**config.mk**
```make
export PLATFORM = asap7
export DESIGN_NAME = multi_shift_register
export DESIGN_NICKNAME = d
export VERILOG_FILES = /design/src/rtl/multi_shift_register.sv
export SDC_FILE = /design/constraint.sdc
export NUM_CORES = 1
export LEC_CHECK = 0
export ABC_AREA = 1
export BUFFER_PORTS_ARGS = -buffer_cell BUFx4_ASAP7_75t_R
export CORE_MARGIN = 2
export CORE_UTILIZATION = 50
export CORNER = WC
export DETAILED_ROUTE_END_ITERATION = 16
export HOLD_SLACK_MARGIN = 2.0
export PLACE_DENSITY = 0.71
export RECOVER_POWER = 25
export SYNTH_ARGS = -nofsm -noshare
export SYNTH_HDL_FRONTEND = slang
export SYNTH_SLANG_ARGS = --single-unit
```
**constraint.sdc**
```tcl
# times in ps, capacitances in fF
create_clock -name clk -period 430 [get_ports clk]
set_input_delay 86 -clock clk [delete_from_list [all_inputs] [get_ports clk]]
set_output_delay 86 -clock clk [all_outputs]
set_load 0.5 [all_outputs]
```
**src/rtl/multi_shift_register.sv**
```systemverilog
// Command-driven N-bit shift/rotate register with an IDLE/RUN/DONE sequencer.
// Shifts and rotates run one bit per cycle for cmd_count cycles; LOAD/CLEAR/NOP complete immediately.
module multi_shift_register #(
  parameter int N     = 8,
  parameter int CNT_W = 4
) (
  input  logic             clk,
  input  logic             rst_n,
  input  logic             cmd_valid,
  output logic             cmd_ready,
  input  logic [2:0]       cmd_op,
  input  logic [CNT_W-1:0] cmd_count,
  input  logic [N-1:0]     parallel_in,
  input  logic             ser_in,
  input  logic             abort,
  output logic [N-1:0]     parallel_out,
  output logic             ser_out,
  output logic             busy,
  output logic             done
);

  typedef enum logic [1:0] {
    IDLE = 2'd0,
    RUN  = 2'd1,
    DONE = 2'd2
  } state_t;

  localparam logic [2:0] OP_LOAD  = 3'b000;
  localparam logic [2:0] OP_SHL   = 3'b001;
  localparam logic [2:0] OP_SHR   = 3'b010;
  localparam logic [2:0] OP_ASR   = 3'b011;
  localparam logic [2:0] OP_ROL   = 3'b100;
  localparam logic [2:0] OP_ROR   = 3'b101;
  localparam logic [2:0] OP_CLEAR = 3'b110;
  localparam logic [2:0] OP_NOP   = 3'b111;

  state_t           state, state_nxt;
  logic [N-1:0]     data, data_nxt;
  logic [CNT_W-1:0] remaining, remaining_nxt;
  logic [2:0]       op, op_nxt;

  function automatic logic [N-1:0] shift_one(input logic [2:0] f_op,
                                             input logic [N-1:0] d,
                                             input logic s);
    case (f_op)
      OP_SHL:  shift_one = {d[N-2:0], s};
      OP_SHR:  shift_one = {s, d[N-1:1]};
      OP_ASR:  shift_one = {d[N-1], d[N-1:1]};
      OP_ROL:  shift_one = {d[N-2:0], d[N-1]};
      OP_ROR:  shift_one = {d[0], d[N-1:1]};
      default: shift_one = d;
    endcase
  endfunction

  always_ff @(posedge clk or negedge rst_n) begin
    if (!rst_n) begin
      state     <= IDLE;
      data      <= '0;
      remaining <= '0;
      op        <= OP_NOP;
    end else begin
      state     <= state_nxt;
      data      <= data_nxt;
      remaining <= remaining_nxt;
      op        <= op_nxt;
    end
  end

  // Handshake: a command transfers on the rising edge where cmd_valid && cmd_ready;
  // cmd_ready is high only in IDLE, so anything presented in RUN/DONE is ignored, never queued.
  always_comb begin
    state_nxt     = state;
    data_nxt      = data;
    remaining_nxt = remaining;
    op_nxt        = op;
    case (state)
      IDLE: begin
        if (cmd_valid) begin
          case (cmd_op)
            OP_LOAD: begin
              data_nxt  = parallel_in;
              state_nxt = DONE;
            end
            OP_CLEAR: begin
              data_nxt  = '0;
              state_nxt = DONE;
            end
            OP_NOP: state_nxt = DONE;
            default: begin
              if (cmd_count == '0) begin
                state_nxt = DONE;
              end else begin
                op_nxt        = cmd_op;
                remaining_nxt = cmd_count;
                state_nxt     = RUN;
              end
            end
          endcase
        end
      end
      RUN: begin
        // Abort wins even over the last shift: data is frozen and no done pulse follows.
        if (abort) begin
          remaining_nxt = '0;
          state_nxt     = IDLE;
        end else begin
          data_nxt      = shift_one(op, data, ser_in);
          remaining_nxt = remaining - 1'b1;
          if (remaining == CNT_W'(1)) state_nxt = DONE;
        end
      end
      DONE:    state_nxt = IDLE;
      default: state_nxt = IDLE;
    endcase
  end

  always_comb begin
    ser_out = 1'b0;
    if (state == RUN) begin
      case (op)
        OP_SHL, OP_ROL:         ser_out = data[N-1];
        OP_SHR, OP_ASR, OP_ROR: ser_out = data[0];
        default:                ser_out = 1'b0;
      endcase
    end
  end

  assign cmd_ready    = (state == IDLE);
  assign busy         = (state != IDLE);
  assign done         = (state == DONE);
  assign parallel_out = data;

endmodule
```
==> results.md, run 1 <==
* Clock slew at reported path FFs at 45 ps
* Vias post-DR at 1749
* Rel. slew slack at 59.7%
* Clk sink count at 17
* Mean routed wirelength per cell at 1.55 µm
* Maxcap violations at 0
* Die area at 114 µm²
* Diodes inserted at 0
* Synth area leader: DFFASRHQNx1
* Die Width at 10.7 µm
* Fillers at 248
* H-tree depth at 1
* Core area at 42.7 µm²
* RePlAce Congestion at 0.552
* CP Launch Type: flop
* Post-route clock period utilization at 109%
* Reg-to-Reg Start: op[2]$_DFFE_PN1P_
* Gr usage total at 5.25%
* Final hold violations at 0
* Final #Nets at 274
* Area of the multi-input gates at 13.7 µm²
* Area contributors post-synth: DFFASRHQNx1 29%, OAI21x1 21%, INVx1 6.5%, NAND2x1 5.1%, NOR2x1 5.1%
* Root Buffer: BUFx2
* Static leakage at 294 nW
* CP required at 344 ps
* Input/output buffers at 31
* Worst Hold Class: input port to async pin
* Finished Layout Cells at 301
* Layout Skew at 6.29 ps
* Placed cells at 290
* Power Total at 0.000351 W
* Vias in the first global route at 1684
* First-pass GRT wire length at 774 µm
* Grt ovf at 0
* Total CTS buffers at 3
* Placed Area at 28.2 µm²
* Layout Utilization at 68.3%
* DR vias/cell at 5.81
* IO Pins at 32
* WP data arrival at 385 ps
* Hold-fix buffers, CTS at 0
* Critical Path Sink Type: output pin
* Critical path type: flop to output pin
* Mapped Area at 22.3 µm²
* Final ANT Viol Nets at 0
* Max Fclk at 2.12 GHz
* #FFs+latches synth at 17
* Max FO, Critical Path at 4
* Sequential fraction of the synthesis area at 28.9%
* DR pass1 iterations at 3
* Failing checks: negative setup slack
* Drt first-iter violations at 50
* Share of cells above drive strength 1 at 33.2%
* Setup violations, final at 8
* Pwr Density at 12000 nW/µm²
* Area growth from synthesis to layout at 30.8%
* Pin count of the biggest net entering global routing at 18
* Ys Warns at 1
* Worst VDD drop at 2.31 mV
* Setup TNS at -129 ps
* CP startpoint: op[2]$_DFFE_PN1P_
* Cell Rows at 24
* Drt total wl at 468 µm
* Design area at 29.2 µm²
* Final Max Slew Viols at 0
* CTS tree: done
* Drc violations at 0
* RSZ-0062 raised after global routing: true
* Worst Tran Pin Value at 129 ps
* CTS max path bufs at 2
* Synth unique cells at 25
* Later-pin clock latency in the skew report at 67 ps
* Minimum clock period at 471 ps
* Starting Density at 52.3%
* Status: finished, violations left
* Post-Syn Instances at 186
* Synth top area share at 28.9%
* Die Y at 10.7 µm
* HPWL Detailed at 394 µm
* FF+latch area at 6.44 µm²
* Mean Syn Cell Area at 0.120 µm²
* Setup ws final at -40.6 ps
## metal layers
metal	vias to the layer above	routed length (µm)	GRT usage (%)
M3	64	249	11.2
M2	940	165	10.6
M6	0	0	0
M1	714	-	-
M4	29	31	1.58
M7	-	0	0
M5	2	22	1.99
## flip-flops by register name, indices dropped and copies added (netlist names)
register / cells
op: 3
parallel_out: 8
remaining: 4
state: 2
## per-stage QoR
stage / hold slack, ps / setup WS, ps
4_1_cts: 19.9 / -43.3
5_1_grt: 25.9 / -55.5
3_3_place_gp: 103 / 5.40
3_5_place_dp: 104 / -3.75
6_report: 27.6 / -40.6
2_1_floorplan: 43.2 / 28.9
## synth_stat cells
master,instances
INVx1,33
TIEHIx1,1
NAND3x1,4
BUFx2,2
AND3x1,7
AND2x2,10
AOI22x1,3
NOR3x1,2
NOR2x1,13
OAI21x1,41
NAND2x1,13
XNOR2x2,1
OA21x2,3
INVx2,2
NOR2x2,1
OR3x1,1
XOR2x2,1
OR2x4,1
INVx6,1
INVx3,1
NAND2x2,6
BUFx3,3
DFFASRHQNx1,17
AO21x1,12
AOI21x1,7
## path summary, 6_finish.rpt
| kind | endpoint | slack (ps) | cells after the start |
|---|---|---|---|
| max | ser_out | -41 | 7 |
| min | state[0]$_DFFE_PN0P_ | 28 | 1 |
| max reg2reg | parallel_out[5]$_DFFE_PN0P_ | -16 | 8 |
| min reg2reg | remaining[3]$_DFFE_PN0P_ | 109 | 3 |
| max in group asynchronous | op[1]$_DFFE_PN1P_ | 334 | 1 |
| min in group clk | remaining[2]$_DFFE_PN0P_ | 55 | 3 |
## logic make-up (layout without fill, tap and decap cells)
kind of cell | Yosys count | in the layout | synth area share, %
xor+xnor | 2 | 2 | 1.44
simple gates | 58 | 58 | 26.7
buf+inv | 42 | 93 | 9.67
compound gates | 66 | 66 | 33.1
flops | 17 | 17 | 28.9
other cells | 1 | 17 | 0.196
## worst max-delay path: stages, from the launching register on
cell and delay, ps:
DFFASRHQNx1 124, INVx2 25, NAND2x1 27, OAI21x1 22, AND2x2 33, AO21x1 32
AND2x2 31, BUFx6f 24
## power breakdown
part	internal, W	leakage (nW)	switching, W	total, W
Clock	0.00000737	3.77	0.0000116	0.0000190
Sequential	0.0000613	39.6	0.0000172	0.0000785
Combinational	0.000113	251	0.000141	0.000254
Total	0.000181	294	0.000170	0.000351
## layout make-up
type | count | share of cell area, %
Multi-Input combinational cell | 126 | 47.0
Sequential cell | 17 | 22.1
Timing Repair Buffer | 52 | 16.5
Inverter | 37 | 6.00
Tap cell | 48 | 4.80
Tie cell | 17 | 2.55
Clock buffer | 4 | 0.999
## timing repair
| item | 4_1_cts | 5_1_grt |
|---|---|---|
| endpoints found under the setup margin | 8 | 8 |
| setup buffers | 5 | 2 |
| pin swaps | 3 | 1 |
| resized for setup | 6 | 0 |
## placed cells by master (no fill, tap or decap), drive strengths merged
| master | n |
|---|---|
| AOI21 | 7 |
| BUF | 56 |
| AND3 | 7 |
| AOI22 | 3 |
| AND2 | 10 |
| XNOR2 | 1 |
| OA21 | 3 |
| NAND3 | 4 |
| OR2 | 1 |
| AO21 | 12 |
| NAND2 | 19 |
| NOR3 | 2 |
| INV | 37 |
| OAI21 | 41 |
| OR3 | 1 |
| NOR2 | 14 |
| TIEHI | 17 |
| XOR2 | 1 |
| DFFASRHQN | 17 |
(Power assumes the default switching activity.)
==> inputs of run 2 (changes only) <==
- ABC_AREA: 1 -> 0
- PLACE_DENSITY: 0.71 -> 0.73
==> run 2 against run 1 <==
Compared with the run above:
- the flow still finishes with violations (negative setup slack)
- power fell by 31%
- routed wire length shrank 10%
- clock power increased by 35%
- cell count fell by 22%
- first-iteration DRC count up 10%
- register-to-register slack worse by 5 ps
- final area down 20%
- synthesized area down 21%
- maximum frequency is 2.5% higher
- die area decreased by 13%
- flip-flop and latch count unchanged
- critical path type unchanged
- largest cell class unchanged
==> results.md, run 2 <==
* Worst Tran Pin Value at 124 ps
* Setup violations, final at 8
* Grt ovf at 0
* Clk sink count at 17
* RSZ-0062 raised after global routing: true
* Count leader, synth: AO21x1
* FF+latch area at 6.44 µm²
* CTS tree: done
* Static leakage at 231 nW
* Area growth from synthesis to layout at 32.9%
* Final Max Slew Viols at 0
* Minimum clock period at 459 ps
* Layout Skew at 5.50 ps
* Setup ws final at -29.4 ps
* Commonest non-fill, non-tap cells in the layout: 29 x BUFx4, 25 x AO21x1, 19 x INVx1, 17 x DFFASRHQNx1, 17 x TIEHIx1
* Post-route clock period utilization at 107%
* Fillers at 180
* Max reg flops at 8
* Synth top cells by count: 25 x AO21x1, 19 x INVx1, 17 x DFFASRHQNx1
* Cell Rows at 21
* Worst Hold Class: input port to async pin
* HPWL Detailed at 327 µm
* Total CTS buffers at 3
* Layout Utilization at 70.3%
* Gr usage total at 5.14%
* Drc violations at 0
* Final ANT Viol Nets at 0
* Die Width at 9.94 µm
* Die Y at 9.94 µm
* WP data arrival at 373 ps
* Clock slew at reported path FFs at 50 ps
* Worst hold margin at 23.9 ps
* Ys Warns at 1
* Vias in the first global route at 1389
* Sequential fraction of the synthesis area at 36.5%
* CTS max path bufs at 2
* Root Buffer: BUFx2
* Main synth FF type: DFFASRHQNx1
* Drt total wl at 421 µm
* #FFs+latches synth at 17
* Setup TNS at -165 ps
* Mean Syn Cell Area at 0.128 µm²
* RePlAce Congestion at 0.532
* Vias post-DR at 1549
* Synth area leader: DFFASRHQNx1
* Later-pin clock latency in the skew report at 67 ps
* Die area at 98.8 µm²
* Share of cells above drive strength 1 at 37.1%
* Diodes inserted at 0
* Mapped Area at 17.7 µm²
* Final hold violations at 0
* Core area at 33.4 µm²
* First-pass GRT wire length at 679 µm
* Synth unique cells at 26
* Area contributors post-synth: DFFASRHQNx1 36%, AO21x1 12%, OA22x2 5.8%, INVx1 4.7%, OA211x2 4.6%
* Ys async rst share at 100%
* Worst VDD drop at 6.55 mV
* Post-Syn Instances at 138
* Rel. slew slack at 61.2%
* Pin count of the biggest net entering global routing at 18
* Max FO, Critical Path at 4
* Input/output buffers at 31
* Maxcap violations at 0
* Final #Nets at 215
* DR vias/cell at 6.56
* Most common cell after layout, fill and taps aside: BUFx4
* DR pass1 iterations at 3
* Max Fclk at 2.18 GHz
* Status: finished, violations left
* H-tree depth at 1
* CP required at 344 ps
* Drt first-iter violations at 55
* IO Pins at 32
* Critical Path Sink Type: output pin
* Synth top area share at 36.5%
* Area of the multi-input gates at 9.71 µm²
* Starting Density at 52.9%
* CP Launch Type: flop
* Failing checks: negative setup slack
* Pwr Density at 10400 nW/µm²
* Critical path type: flop to output pin
* Mean routed wirelength per cell at 1.78 µm
run 2: cell count changes after synthesis, sizes merged, moves of 7 or more:
cell / delta
NAND2: -12
OA211: +7
AO21: +13
OAI21: -38
OA22: +7
INV: -17
run 2: cell type report:
class | count | share of cell area, %
Clock buffer | 4 | 1.80
Sequential cell | 17 | 27.5
Inverter | 20 | 3.85
Multi-Input combinational cell | 94 | 41.4
Tie cell | 17 | 3.17
Timing Repair Buffer | 42 | 17.1
Tap cell | 42 | 5.22
run 2: critical path, stage by stage, from the launching register on:
cell,delay [ps]
DFFASRHQNx1,122
BUFx3,43
AO21x1,32
AO21x1,31
OA211x2,50
BUFx6f,27
run 2: worst paths after layout:
| path | end | depth (start not counted) | from | slack, ps |
|---|---|---|---|---|
| max | ser_out | 5 | op[2]$_DFFE_PN1P_ | -29 |
| min | parallel_out[0]$_DFFE_PN0P_ | 1 | rst_n | 24 |
| max reg2reg | parallel_out[1]$_DFFE_PN0P_ | 7 | op[2]$_DFFE_PN1P_ | -21 |
| min reg2reg | parallel_out[0]$_DFFE_PN0P_ | 1 | parallel_out[0]$_DFFE_PN0P_ | 94 |
| max in group asynchronous | op[2]$_DFFE_PN1P_ | 1 | rst_n | 338 |
| min in group clk | state[1]$_DFFE_PN0P_ | 2 | cmd_valid | 56 |
run 2: layer usage:
metal  GRT usage [%]  routed length (µm)  share of wire, %  vias up
M1                 -                   -                 -      587
M2              11.8                 159                38      825
M3              9.78                 198                47      122
M4              1.97                  48                11       15
M5              1.54                  15               3.6        0
M6                 0                   0                 0        0
M7                 0                   0                 0        -
run 2: power breakdown:
| group | internal (W) | switching [W] |
|---|---|---|
| logic | 0.0000784 | 0.0000645 |
| clock network | 0.0000132 | 0.0000124 |
| registers | 0.0000605 | 0.0000141 |
| total | 0.000152 | 0.0000909 |
run 2: cells by family after synthesis:
group	Yosys count	share of synthesized area [%]
AOI/OAI and AO/OA	58	36.1
and+or+nand+nor	35	17.9
other	1	0.248
DFF	17	36.5
buffers and inverters	26	8.34
xor gates and xnor gates	1	0.908
run 2: repair_timing:
item,CTS,global route
resized for setup,3,2
setup buffers,1,2
hold buffers,0,0
endpoints found under the setup margin,1,8
pin swaps,0,1
run 2: metrics by stage:
stage	cells	setup slack, ps	cell area, µm²	power (W)
after CTS	234	-29.0	23.3	0.000242
after floorplan	154	41.3	18.4	0.000176
after global placement	229	10.2	22.7	0.000213
final	236	-29.4	23.5	0.000243
after global routing	236	-38.6	23.5	0.000254
after detailed placement	229	6.25	22.7	0.000214
==> inputs of run 3 (changes only) <==
- SKIP_CTS_REPAIR_TIMING: unset -> 1
==> run 3 against run 2 <==
Compared with the run above:
- the flow still finishes with violations (negative setup slack)
- count of clock-buffer cells in the layout stayed put
- sequential power increased by 0.8%
- register-to-register slack improved by 25 ps
- first-iteration DRC count shrank 18%
- via count grew 0.39%
- critical endpoint unchanged
- largest power group unchanged
==> results.md, run 3 (same netlist as run 2, synthesis figures left out) <==
* Final Max Slew Viols at 0
* CTS tree: done
* Final hold violations at 0
* Max reg flops at 8
* Critical path type: flop to output pin
* Cell Rows at 21
* Sequential share of power at 31.0%
* Gr usage total at 5.09%
* Total CTS buffers at 3
* Most common cell after layout, fill and taps aside: BUFx4
* CP Launch Type: flop
* Area growth from synthesis to layout at 32.3%
* Drt first-iter violations at 45
* Final #Nets at 214
* Drt total wl at 419 µm
* Crit-path cells: BUFx3 -> AO21x1 -> AO21x1 -> OA211x2 -> BUFx6f
* Die Y at 9.94 µm
* Drc violations at 0
* Max FO, Critical Path at 6
* Root Buffer: BUFx2
* CTS max path bufs at 2
* DR vias/cell at 6.62
* Clock slew at reported path FFs at 50 ps
* Worst Tran Pin Value at 128 ps
* Later-pin clock latency in the skew report at 68 ps
* Placed cells at 229
* Die Width at 9.94 µm
* Clock power frac at 10.6%
* Starting Density at 52.9%
* Minimum clock period at 474 ps
* Rel. slew slack at 59.9%
* WP data arrival at 388 ps
* Pwr Density at 10400 nW/µm²
* Diodes inserted at 0
* Final ANT Viol Nets at 0
* Pin count of the biggest net entering global routing at 18
* Place WS at 6.25 ps
* RSZ-0062 raised after global routing: true
* RePlAce Congestion at 0.532
* Critical Path Slowest Stage Cell: DFFASRHQNx1
* Vias in the first global route at 1379
* Finished Layout Cells at 235
* Worst path max stage delay at 132 ps
* CP required at 344 ps
* CP top delay family: flip-flops
* Worst VDD drop at 6.52 mV
* DR pass1 iterations at 2
* Critical Path Sink Type: output pin
* Share of cells above drive strength 1 at 36.8%
* Post-route clock period utilization at 110%
* Input/output buffers at 31
* Placed Area at 22.7 µm²
* Commonest non-fill, non-tap cells in the layout: 29 x BUFx4, 25 x AO21x1, 19 x INVx1, 17 x DFFASRHQNx1, 17 x TIEHIx1
* Failing checks: negative setup slack
* Maxcap violations at 0
* Max Fclk at 2.11 GHz
* Layout Skew at 5.61 ps
* Fillers at 181
* Pint at 0.000151 W
* Grt ovf at 0
* Setup violations, final at 1
* Worst Hold Class: input port to async pin
* Static leakage at 228 nW
* Vias post-DR at 1555
* Design area at 23.4 µm²
* Worst Path Buf+Inv at 2
* Die area at 98.8 µm²
* Worst hold margin at 24.3 ps
* Mean routed wirelength per cell at 1.78 µm
* Status: finished, violations left
* Sw power at 0.0000906 W
* HPWL Detailed at 327 µm
* Sw Share at 37.4%
* Top cell by count, worst path: AO21x1
* Core area at 33.4 µm²
* Clk sink count at 17
* Setup ws final at -44.5 ps
* IO Pins at 32
* H-tree depth at 1
* Logic pwr share at 58.3%
* First-pass GRT wire length at 672 µm
run 3: metrics by stage:
stage / TNS [ps] / utilization [%] / total power (W)
final: -44.5 / 70.0 / 0.000242
after global routing: -59.1 / 70.0 / 0.000252
after CTS: -68.8 / 69.4 / 0.000240
after detailed placement: 0 / 68.2 / 0.000214
after global placement: 0 / 68.2 / 0.000213
after floorplan: 0 / - / 0.000176
run 3: final cells by class:
type                            instances  area [µm²]  share of cell area (%)
Tie cell                               17       0.744                    3.18
Multi-Input combinational cell         94        9.71                    41.6
Sequential cell                        17        6.44                    27.6
Timing Repair Buffer                   41        3.92                    16.8
Inverter                               20       0.889                    3.81
Tap cell                               42        1.22                    5.24
Clock buffer                            4       0.423                    1.81
run 3: final timing paths:
kind | start | to | slack [ps] | cells after the start
max reg2reg | op[2]$_DFFE_PN1P_ | parallel_out[4]$_DFFE_PN0P_ | 4 | 7
max in group asynchronous | rst_n | op[2]$_DFFE_PN1P_ | 337 | 1
min reg2reg | parallel_out[0]$_DFFE_PN0P_ | parallel_out[0]$_DFFE_PN0P_ | 95 | 1
min in group clk | cmd_valid | state[1]$_DFFE_PN0P_ | 56 | 2
min | rst_n | parallel_out[0]$_DFFE_PN0P_ | 24 | 1
max | op[2]$_DFFE_PN1P_ | ser_out | -44 | 5
run 3: power groups by stage:
stage               Sequential [W]   Clock, W  Combinational, W
global route             0.0000763  0.0000273          0.000149
detailed placement       0.0000766          0          0.000138
finish                   0.0000752  0.0000258          0.000141
CTS                      0.0000755  0.0000259          0.000138
floorplan                0.0000746          0          0.000101
global placement         0.0000763          0          0.000136
run 3: routing by layer:
metal,part of all wire [%],wire (µm),track usage [%],vias to the layer above
M1,-,-,-,585
M3,47,197,9.56,125
M4,12,51,1.97,15
M7,0,0,0,-
M2,37,154,11.8,830
M6,0,0,0,0
M5,3.6,15,1.54,0
